### src/rtl/fetch_unit.sv
// fetch_unit: owns PC, instruction register and EPC for the multicycle core.
// Fetches over a ready/valid instruction-memory handshake with variable
// latency, vectors exceptions through handler-pointer words, and faults
// permanently on bus error or request timeout.
//
// Ports:
//   clock, reset            rising-edge clock, asynchronous active-low reset
//   imem_req_o/addr_o       fetch request and address (held until ready)
//   imem_ready_i/rdata_i    memory accept + return data in the same cycle
//   imem_err_i              bus error, qualified by imem_ready_i
//   ir_o/ir_valid_o         instruction register and its valid flag
//   ir_ack_i                datapath consumed ir_o
//   pc_wr_i/pc_next_i       redirect request and target (with ack)
//   exc_i                   01 illegal, 10 overflow, 00/11 none
//   pc_o/epc_o              current PC and faulting PC
//   fault_o                 sticky fetch fault
//
// Optional feature (macro FETCH_EXC_CAUSE_EN):
//   cause_o[1:0]            cause of the most recent vector (01/10/11)
//   exc_cnt_o[7:0]          saturating count of vector entries
module fetch_unit #(
  parameter int unsigned     XLEN     = 64,
  parameter int unsigned     IADDR_W  = 32,
  parameter logic [XLEN-1:0] RESET_PC = '0,
  parameter int unsigned     VEC_ILL  = 254,
  parameter int unsigned     VEC_OVF  = 255,
  parameter int unsigned     VEC_MIS  = 253,
  parameter int unsigned     TIMEOUT  = 15
) (
  input  logic               clock,
  input  logic               reset,
  output logic               imem_req_o,
  output logic [IADDR_W-1:0] imem_addr_o,
  input  logic               imem_ready_i,
  input  logic [31:0]        imem_rdata_i,
  input  logic               imem_err_i,
  output logic [31:0]        ir_o,
  output logic               ir_valid_o,
  input  logic               ir_ack_i,
  input  logic               pc_wr_i,
  input  logic [XLEN-1:0]    pc_next_i,
  input  logic [1:0]         exc_i,
  output logic [XLEN-1:0]    pc_o,
  output logic [XLEN-1:0]    epc_o,
  output logic               fault_o
`ifdef FETCH_EXC_CAUSE_EN
  ,
  output logic [1:0]         cause_o,
  output logic [7:0]         exc_cnt_o
`endif
);

  localparam int unsigned     CNT_W    = $clog2(TIMEOUT + 1);
  localparam logic [CNT_W-1:0] CNT_LAST = CNT_W'(TIMEOUT - 1);

  typedef enum logic [1:0] {
    S_FETCH  = 2'd0,
    S_HOLD   = 2'd1,
    S_VECTOR = 2'd2,
    S_FAULT  = 2'd3
  } state_t;

  state_t             r_state;
  logic               r_req;
  logic [IADDR_W-1:0] r_addr;
  logic [31:0]        r_ir;
  logic               r_ir_valid;
  logic [XLEN-1:0]    r_pc;
  logic [XLEN-1:0]    r_epc;
  logic               r_fault;
  logic [CNT_W-1:0]   r_wait_cnt;
`ifdef FETCH_EXC_CAUSE_EN
  logic [1:0]         r_cause;
  logic [7:0]         r_exc_cnt;
`endif

  logic               w_take_exc;
  logic               w_misalign;
  logic [IADDR_W-1:0] w_vec_addr;
  logic [1:0]         w_cause;
  logic [XLEN-1:0]    w_pc_inc;
  logic [XLEN-1:0]    w_vec_pc;

  // Exception / misaligned-redirect decode used while in HOLD.
  always_comb begin
    w_take_exc = (exc_i == 2'b01) || (exc_i == 2'b10);
    w_misalign = ir_ack_i && pc_wr_i && (pc_next_i[1:0] != 2'b00);
    w_vec_addr = IADDR_W'(VEC_MIS);
    w_cause    = 2'b11;
    if (exc_i == 2'b01) begin
      w_vec_addr = IADDR_W'(VEC_ILL);
      w_cause    = 2'b01;
    end else if (exc_i == 2'b10) begin
      w_vec_addr = IADDR_W'(VEC_OVF);
      w_cause    = 2'b10;
    end
  end

  assign w_pc_inc = r_pc + XLEN'(4);
  assign w_vec_pc = XLEN'(imem_rdata_i);

  // Fetch FSM with registered outputs.
  always_ff @(posedge clock or negedge reset) begin
    if (!reset) begin
      r_state    <= S_FETCH;
      r_req      <= 1'b0;
      r_addr     <= RESET_PC[IADDR_W-1:0];
      r_ir       <= 32'd0;
      r_ir_valid <= 1'b0;
      r_pc       <= RESET_PC;
      r_epc      <= '0;
      r_fault    <= 1'b0;
      r_wait_cnt <= '0;
`ifdef FETCH_EXC_CAUSE_EN
      r_cause    <= 2'b00;
      r_exc_cnt  <= 8'd0;
`endif
    end else begin
      case (r_state)
        S_FETCH, S_VECTOR: begin
          if (!r_req) begin
            // First cycle out of reset: raise the request.
            r_req <= 1'b1;
          end else if (imem_ready_i) begin
            r_wait_cnt <= '0;
            if (imem_err_i) begin
              r_state <= S_FAULT;
              r_req   <= 1'b0;
              r_fault <= 1'b1;
            end else if (r_state == S_FETCH) begin
              r_ir       <= imem_rdata_i;
              r_ir_valid <= 1'b1;
              r_req      <= 1'b0;
              r_state    <= S_HOLD;
            end else begin
              // Handler pointer read: jump there and keep requesting.
              r_pc    <= w_vec_pc;
              r_addr  <= w_vec_pc[IADDR_W-1:0];
              r_state <= S_FETCH;
            end
          end else if (r_wait_cnt == CNT_LAST) begin
            r_state <= S_FAULT;
            r_req   <= 1'b0;
            r_fault <= 1'b1;
          end else begin
            r_wait_cnt <= r_wait_cnt + CNT_W'(1);
          end
        end

        S_HOLD: begin
          if (w_take_exc || w_misalign) begin
            // Exceptions outrank the ack in the same cycle.
            r_epc      <= r_pc;
            r_ir_valid <= 1'b0;
            r_req      <= 1'b1;
            r_addr     <= w_vec_addr;
            r_state    <= S_VECTOR;
`ifdef FETCH_EXC_CAUSE_EN
            r_cause    <= w_cause;
            if (r_exc_cnt != 8'hFF) begin
              r_exc_cnt <= r_exc_cnt + 8'd1;
            end
`endif
          end else if (ir_ack_i && pc_wr_i) begin
            r_pc       <= pc_next_i;
            r_addr     <= pc_next_i[IADDR_W-1:0];
            r_ir_valid <= 1'b0;
            r_req      <= 1'b1;
            r_state    <= S_FETCH;
          end else if (ir_ack_i) begin
            r_pc       <= w_pc_inc;
            r_addr     <= w_pc_inc[IADDR_W-1:0];
            r_ir_valid <= 1'b0;
            r_req      <= 1'b1;
            r_state    <= S_FETCH;
          end
        end

        S_FAULT: begin
          r_req      <= 1'b0;
          r_ir_valid <= 1'b0;
          r_fault    <= 1'b1;
        end

        default: r_state <= S_FAULT;
      endcase
    end
  end

`ifndef FETCH_EXC_CAUSE_EN
  // Cause decode only feeds the optional cause register.
  logic w_unused_cause;
  assign w_unused_cause = ^w_cause;
`endif

  assign imem_req_o  = r_req;
  assign imem_addr_o = r_addr;
  assign ir_o        = r_ir;
  assign ir_valid_o  = r_ir_valid;
  assign pc_o        = r_pc;
  assign epc_o       = r_epc;
  assign fault_o     = r_fault;
`ifdef FETCH_EXC_CAUSE_EN
  assign cause_o     = r_cause;
  assign exc_cnt_o   = r_exc_cnt;
`endif

endmodule

### config.mk
export PLATFORM = ihp-sg13g2
export DESIGN_NAME = fetch_unit
export DESIGN_NICKNAME = d
export VERILOG_FILES = /design/src/rtl/fetch_unit.sv
export SDC_FILE = /design/constraint.sdc
export NUM_CORES = 1
export LEC_CHECK = 0
export ABC_AREA = 0
export BUFFER_PORTS_ARGS = -buffer_cell sg13g2_buf_4
export CAP_MARGIN = 5
export CORE_ASPECT_RATIO = 1.1
export CORE_MARGIN = 20
export CORE_UTILIZATION = 35
export DETAILED_ROUTE_END_ITERATION = 16
export GPL_TIMING_DRIVEN = 0
export PLACE_DENSITY = 0.54
export SLEW_MARGIN = 15
export SYNTH_ARGS = -nofsm -noshare
export SYNTH_HDL_FRONTEND = slang
export SYNTH_SLANG_ARGS = --single-unit
### constraint.sdc
create_clock -name clock -period 2.1 [get_ports clock]
set_input_delay 0.42 -clock clock [delete_from_list [all_inputs] [get_ports clock]]
set_output_delay 0.42 -clock clock [all_outputs]
set_load 0.01 [all_outputs]
==> metrics.yaml, run 1 <==
clock_skew_ns: 0.0153
syn_avg_cell_area_um2: 17.8
cpLargestDelayFamily: "buffers and inverters"
drc: 0
min_path_type: "flop to flop"
io-pin-count: 299
dr.pass1.iters: 5
postRouteAntennaNets: 0
clockBufferDepth: 3
finalSetupViolations: 0
cts_buffers: 31
n_tap_cell: 0
dieWidth_um: 260
power_uw: 13000
io_buffers: 297
wl_metal3_um: 30100
gp_congestion: 0.577
worstPathBufferInverterCount: 9
power.density_nw_per_um2: 515
cap_violations: 0
fmax_mhz: 490
cp-start-kind: "primary input"
clock_latency_ns: 0.31
min_period_ns: 2.04
grt_pass1_wl_um: 89300
num_vias: 9781
hold_violations: 0
overflow: 0
crit_chain: "buf_4, and2_1, buf_1, buf_2, a21o_1, buf_1, buf_2, nand2_1, buf_1, buf_4, buf_1, buf_4, mux2_1"
cp-end-kind: "flop"
grt_usage_pct: 11.2
crit_required_ns: 2.29
core_um2: 52200
crit_type: "primary input to flop"
num_antenna_cells: 0
slew_headroom_pct: 82.7
ys_seq_area_share_pct: 53.0
synth_area_um2: 18600
max_stage_delay_ns: 0.22
rows: 63
routed_wl_um: 63800
fin_nets: 1575
antenna_found_initial: 0
place_hpwl_um: 51800
final_cell_mix: "buf_4 (308), dfrbpq_1 (201), buf_1 (147), o21ai_1 (120), mux2_1 (95)"
peakVddDrop_uv: 5780
layout-drive-gt1-share_pct: 27.8
slew_violations: 0
die_y_um: 282
cp_data_arrival_time_ns: 2.23
wl_per_cell_um: 43.3
status: "completed"
worst-path-max-fanout: 8
postSynthCellCount: 1041
cts_sinks: 201
rsz0062_at_grt: "no"
top_layer: "Metal5"
areaGrowthSynthToFinish_pct: 35.6
syn-num-nets: 1145
leakagePower_uw: 1.88
ys_ff_latch: 201
grt_max_degree: 9
dieArea_um2: 73100
viasPerCell: 6.64
metal2_length_um: 31300
yosysWarningCount: 1
cp_common_cell: "buf_1"
grt_pass1_vias: 10056
routed-wl-metal4_um: 2260
cts_tree: "done"
worstMarginPinSlew_ns: 0.434
fin_setup_tns_ns: 0
h-tree-depth: 2
cp_slowest_cell: "buf_4"
drt_iter0_markers: 612
layout_commonest_cell: "buf_4"
clk_pin_slew_worst_paths_ns: 0.03
ys_types: 31
start_util_pct: 35.6
fin_crit_sh_pct: 97.1
drv_fanout: 0
cts_root_buf: "buf_8"
[stage by stage]
step / instance area, µm² / setup WS, ns / hold WS (ns) / std cells / utilization [%]
after floorplan: 18600 / 0.544 / 0.272 / 1041 / -
after global placement: 22900 / -0.261 / 0.274 / 1338 / 43.8
after detailed placement: 23600 / -0.696 / 0.278 / 1433 / 45.1
after CTS: 25100 / 0.00323 / 0.274 / 1470 / 48.0
after global routing: 25200 / 0.00406 / 0.268 / 1473 / 48.2
final: 25200 / 0.0609 / 0.283 / 1473 / 48.2
[timing repair]
item,4_1_cts,5_1_grt
setup buffers,2,4
endpoints found under the setup margin,96,108
resized for setup,14,27
hold buffers,0,0
pin swaps,1,2
[power breakdown]
part           internal [µW]  switching, µW  total [µW]
combinational           1460           1300        2760
sequential              6390            434        6830
clock                   2170           1200        3370
total                  10000           2940       13000
[cell type report]
cell class	count	area (µm²)
clock inverters	1	5.44
plain buffers	113	1010
repair buffers	398	5130
inverters	19	103
fillers	3048	27100
clock buffers	34	1430
multi-input cells	707	7640
flip-flops and latches	201	9850
[worst reg2reg max path: cells and delay by family, from the launching register on]
kind | cells | stage delay, ns
compound gates | 1 | 0.08
buf+inv | 5 | 0.68
flops | 1 | 0.19
simple gates | 5 | 0.89
[cell families (layout without fill, tap and decap cells)]
logic type             count (synthesis)  in the layout  synth area share, %
AND/OR/NAND/NOR                      362            362                 17.8
AO/OA/AOI/OAI                        228            228                 12.1
flip-flops                           201            201                 53.0
multiplexers                          95             95                 9.28
XOR/XNOR                              22             22                 1.72
buffers and inverters                133            565                 6.04
[state kept, by name, indices dropped and copies added (netlist names)]
| name | flops |
|---|---|
| epc_o | 64 |
| pc_o | 64 |
| imem_addr_o | 32 |
| ir_o | 32 |
| r_wait_cnt | 4 |
| r_state | 2 |
| fault_o | 1 |
| imem_req_o | 1 |
| ir_valid_o | 1 |
[synth_stat cells]
| cell type | number | area share, % |
|---|---|---|
| and3_1 | 4 | 0.27 |
| nor4_1 | 9 | 0.53 |
| o21ai_1 | 120 | 5.9 |
| a221oi_1 | 23 | 1.8 |
| and3_2 | 2 | 0.14 |
| xnor2_1 | 19 | 1.5 |
| buf_8 | 7 | 0.89 |
| buf_4 | 4 | 0.31 |
| or2_1 | 8 | 0.39 |
| nor2b_1 | 2 | 0.098 |
| and4_1 | 9 | 0.70 |
| nand2_1 | 87 | 3.4 |
| nand3b_1 | 6 | 0.41 |
| a22oi_1 | 19 | 1.1 |
| a21o_1 | 6 | 0.41 |
| nor4_2 | 4 | 0.47 |
| nand4_1 | 37 | 2.2 |
| and2_1 | 39 | 1.9 |
| a21oi_1 | 60 | 2.9 |
| dfrbpq_1 | 201 | 53 |
| nor3_1 | 25 | 1.2 |
| nor2_1 | 56 | 2.2 |
| or4_1 | 7 | 0.55 |
| or3_1 | 6 | 0.41 |
| buf_2 | 26 | 1.3 |
| nand2b_1 | 7 | 0.34 |
| inv_1 | 19 | 0.56 |
| mux2_1 | 95 | 9.3 |
| xor2_1 | 3 | 0.23 |
| nand3_1 | 54 | 2.6 |
| buf_1 | 77 | 3.0 |
[worst paths after layout]
kind | from | endpoint | slack [ns] | depth (start not counted)
max in group asynchronous | reset | ir_o[3] | 0.54 | 6
setup reg to reg | pc_o[11] | pc_o[56] | 0.14 | 11
min in group asynchronous | reset | r_wait_cnt[0] | 0.76 | 3
hold reg to reg | epc_o[45] | epc_o[45] | 0.28 | 2
hold / removal | epc_o[45] | epc_o[45] | 0.28 | 2
setup / recovery | ir_ack_i | epc_o[38] | 0.06 | 13
[per-layer routing]
layer / global-route usage (%) / vias to the layer above
Metal4: 0.177 / 6
Metal5: 0 / -
Metal3: 18.8 / 298
Metal1: - / 4720
Metal2: 26.6 / 4757
Note: power is estimated with default switching activity, not from simulation.
==> run 2: changes to the inputs <==
--- a/config.mk
+++ b/config.mk
@@ -5,7 +5,7 @@
 export SDC_FILE = /design/constraint.sdc
 export NUM_CORES = 1
 export LEC_CHECK = 0
-export ABC_AREA = 0
+export ABC_AREA = 1
 export BUFFER_PORTS_ARGS = -buffer_cell sg13g2_buf_4
 export CAP_MARGIN = 5
 export CORE_ASPECT_RATIO = 1.1
@@ -14,6 +14,7 @@
 export DETAILED_ROUTE_END_ITERATION = 16
 export GPL_TIMING_DRIVEN = 0
 export PLACE_DENSITY = 0.54
+export REMOVE_ABC_BUFFERS = 1
 export SLEW_MARGIN = 15
 export SYNTH_ARGS = -nofsm -noshare
 export SYNTH_HDL_FRONTEND = slang
==> run 2 against run 1 <==
Net effect: the flow now finishes with violations (setup timing); first-iteration DRC count is 23% lower; clock power hardly changed; total power is 39% higher; sequential cell count stayed put; register-to-register slack worse by 0.32 ns; count of clock-buffer cells in the layout stayed put; clock skew is 0.0063 ns lower.
==> metrics.yaml, run 2 <==
start_util_pct: 35.6  # about the same
num_vias: 10250  # was 9781
h-tree-depth: 2  # unchanged
clk_pin_slew_worst_paths_ns: 0.03  # about the same
ctsHoldBuffers: 0  # unchanged
synthFlopType: "dfrbpq_1"  # unchanged
postRouteAntennaNets: 0  # unchanged
pre_cts_slack_ns: -3.00  # was -0.696 ns
fin_crit_sh_pct: 109  # was 97.1%
dieArea_um2: 71200  # was 73100 µm²
status: "complete, but fails checks"  # was completed
drv_fanout: 0  # unchanged
ys_seq_area_share_pct: 54.7  # was 53.0%
rr_endpoint: "pc_o[53]"  # was pc_o[56]
cp_common_cell: "nor3_2"  # was buf_1
layout_commonest_cell: "buf_4"  # unchanged
power_uw: 18100  # was 13000 µW
cp-end-kind: "flop"  # unchanged
worstMarginPinSlew_ns: 0.392  # was 0.434 ns
grt_usage_pct: 10.3  # was 11.2%
areaGrowthSynthToFinish_pct: 45.0  # was 35.6%
r2r_setup_slack_ns: -0.18  # was 0.14 ns
crit_chain: "nand2_2, nor3_2, nand4_1, buf_2, nor3_2, nand4_1, nor3_2, buf_1, nand4_1, buf_4, nor3_2, nand3_1, buf_4, nor2_2, nand2_2, nand2_2, nand3_1, nand2b_1, nand2_1"  # was buf_4, and2_1, buf_1, buf_2, a21o_1, buf_1, buf_2, nand2_1, buf_1, buf_4, buf_1, buf_4, mux2_1
setup_ws_ns: -0.180  # was 0.0609 ns
n_tap_cell: 0  # unchanged
final_cell_area_um2: 26100  # was 25200 µm²
synth_most_common_cell: "o21ai_1"  # was dfrbpq_1
max_stage_delay_ns: 0.20  # was 0.22 ns
crit_type: "flop to flop"  # was primary input to flop
cts_root_buf: "buf_8"  # unchanged
grt_pass1_vias: 10558  # was 10056
overflow: 0  # unchanged
synthTopCellsByCount: "o21ai_1 (219), dfrbpq_1 (201), inv_1 (174)"  # was dfrbpq_1 (201), o21ai_1 (120), mux2_1 (95)
cts_sinks: 201  # unchanged
viasPerCell: 5.90  # was 6.64
cap_violations: 0  # unchanged
drt_iter0_markers: 472  # was 612
ys_types: 26  # was 31
grt_max_degree: 9  # unchanged
finalSetupViolations: 24  # was 0
die_y_um: 278  # was 282 µm
routed_wl_um: 56800  # was 63800 µm
grt_pass1_wl_um: 82500  # was 89300 µm
yosysWarningCount: 1  # unchanged
whs_path_depth: 2  # unchanged
num-fill-cells: 2943  # was 3048
cts_tree: "done"  # unchanged
whs_endpoint: "ir_o[6]"  # was epc_o[45]
wl_per_cell_um: 32.7  # was 43.3 µm
postSynthCellCount: 1206  # was 1041
gp_congestion: 0.541  # was 0.577
cp_data_arrival_time_ns: 2.47  # was 2.23 ns
peakVddDrop_uv: 10200  # was 5780 µV
fin_nets: 1840  # was 1575
cp_slowest_cell: "dfrbpq_2"  # was buf_4
core_um2: 50600  # was 52200 µm²
place_area_um2: 22800  # was 23600 µm²
leakagePower_uw: 1.73  # was 1.88 µW
dieWidth_um: 256  # was 260 µm
ys_ff_latch: 201  # unchanged
slew_headroom_pct: 84.4  # was 82.7%
antenna_found_initial: 0  # unchanged
clockBufferDepth: 3  # unchanged
ys_top_cells_by_area: "dfrbpq_1 (55%), o21ai_1 (11%), a21oi_1 (5.8%)"  # was dfrbpq_1 (53%), mux2_1 (9.3%), o21ai_1 (5.9%)
crit-reg2reg-launch: "pc_o[2]"  # was pc_o[11]
num_antenna_cells: 0  # unchanged
slew_violations: 0  # unchanged
fmax_mhz: 439  # was 490 MHz
drc: 0  # unchanged
rows: 62  # was 63
cts_buffers: 31  # unchanged
final_cell_mix: "buf_4 (306), o21ai_1 (219), buf_1 (216), dfrbpq_1 (196), inv_1 (164)"  # was buf_4 (308), dfrbpq_1 (201), buf_1 (147), o21ai_1 (120), mux2_1 (95)
fin_util_pct: 51.6  # was 48.2%
synth_area_um2: 18000  # was 18600 µm²
failed_checks: "setup timing"
clock_skew_ns: 0.00893  # was 0.0153 ns
layout-drive-gt1-share_pct: 26.4  # was 27.8%
io_buffers: 298  # was 297
synth_top_cell_by_area: "dfrbpq_1"  # unchanged
clock_latency_ns: 0.31  # about the same
min_period_ns: 2.28  # was 2.04 ns
cp-start-kind: "flop"  # was primary input
min_path_type: "flop to flop"  # unchanged
yosys.area.top_type_share_pct: 54.7  # was 53.0%
place_hpwl_um: 44200  # was 51800 µm
worst-path-max-fanout: 6  # was 8
io-pin-count: 299  # unchanged
reg2reg_depth: 19  # was 11
dr.pass1.iters: 5  # unchanged
rsz0062_at_grt: "yes"  # was no
crit_required_ns: 2.29  # about the same
syn_avg_cell_area_um2: 14.9  # was 17.8 µm²
hold_violations: 0  # unchanged
hp-start: "ir_o[6]"  # was epc_o[45]
power.density_nw_per_um2: 691  # was 515 nW/µm²
-- run 2: worst max path at each step --
stage	from	to	slack, ns	cells after the start
after global routing	pc_o[2]	pc_o[57]	-0.40	19
after floorplan	pc_wr_i	pc_o[46]	-6.75	13
after detailed placement	ir_ack_i	pc_o[32]	-3.00	27
after CTS	pc_o[2]	pc_o[53]	-0.25	19
after global placement	ir_ack_i	pc_o[62]	-14.75	14
final	pc_o[2]	pc_o[53]	-0.18	19
-- run 2: routing by layer --
metal / up-vias / track usage, % / routed length [µm]
Metal2: 4839 / 24.6 / 28600
Metal4: 0 / 0.239 / 1660
Metal1: 5185 / - / -
Metal5: - / 0 / 0
Metal3: 226 / 17.2 / 26500
-- run 2: stage by stage --
stage | setup TNS (ns) | std cells | hold slack, ns
floorplan | -812.30 | 1143 | 0.282
global placement | -1803.41 | 1441 | 0.282
detailed placement | -290.39 | 1566 | 0.284
CTS | -4.88 | 1726 | 0.276
global route | -10.68 | 1738 | 0.282
finish | -2.54 | 1738 | 0.287
-- run 2: power by group --
group	switching [µW]	internal [µW]
logic	3310	3000
registers	804	7560
clock network	1200	2170
total	5320	12700
-- run 2: worst max-delay path, delay by kind of cell (launching register included) --
family | cells | cell delay [ns]
and+or+nand+nor | 15 | 1.48
DFF | 1 | 0.20
buffers and inverters | 4 | 0.47
-- run 2: kinds of logic (layout without fill, tap and decap cells) --
family	count (synthesis)	after routing	share of synthesized area (%)
and+or+nand+nor	402	402	18.2
AOI/OAI and AO/OA	350	350	17.9
buffers and inverters	239	771	8.01
DFF	201	201	54.7
xor gates and xnor gates	12	12	0.967
muxes	2	2	0.202
-- run 2: cell type report --
cell class / instances / area, µm² / share of cell area [%]
Sequential cell: 201 / 9860 / 37.7
Multi-Input combinational cell: 766 / 6940 / 26.6
Clock buffer: 34 / 1430 / 5.49
Inverter: 176 / 1060 / 4.06
Clock inverter: 1 / 5.44 / 0.0208
Timing Repair Buffer: 560 / 6820 / 26.1
-- run 2: repair_timing --
| item | 4_1_cts | 5_1_grt |
|---|---|---|
| endpoints found under the setup margin | 164 | 93 |
| setup buffers | 151 | 45 |
| hold endpoints to repair | 0 | 0 |
| pin swaps | 42 | 50 |
| gates resized for setup | 118 | 45 |
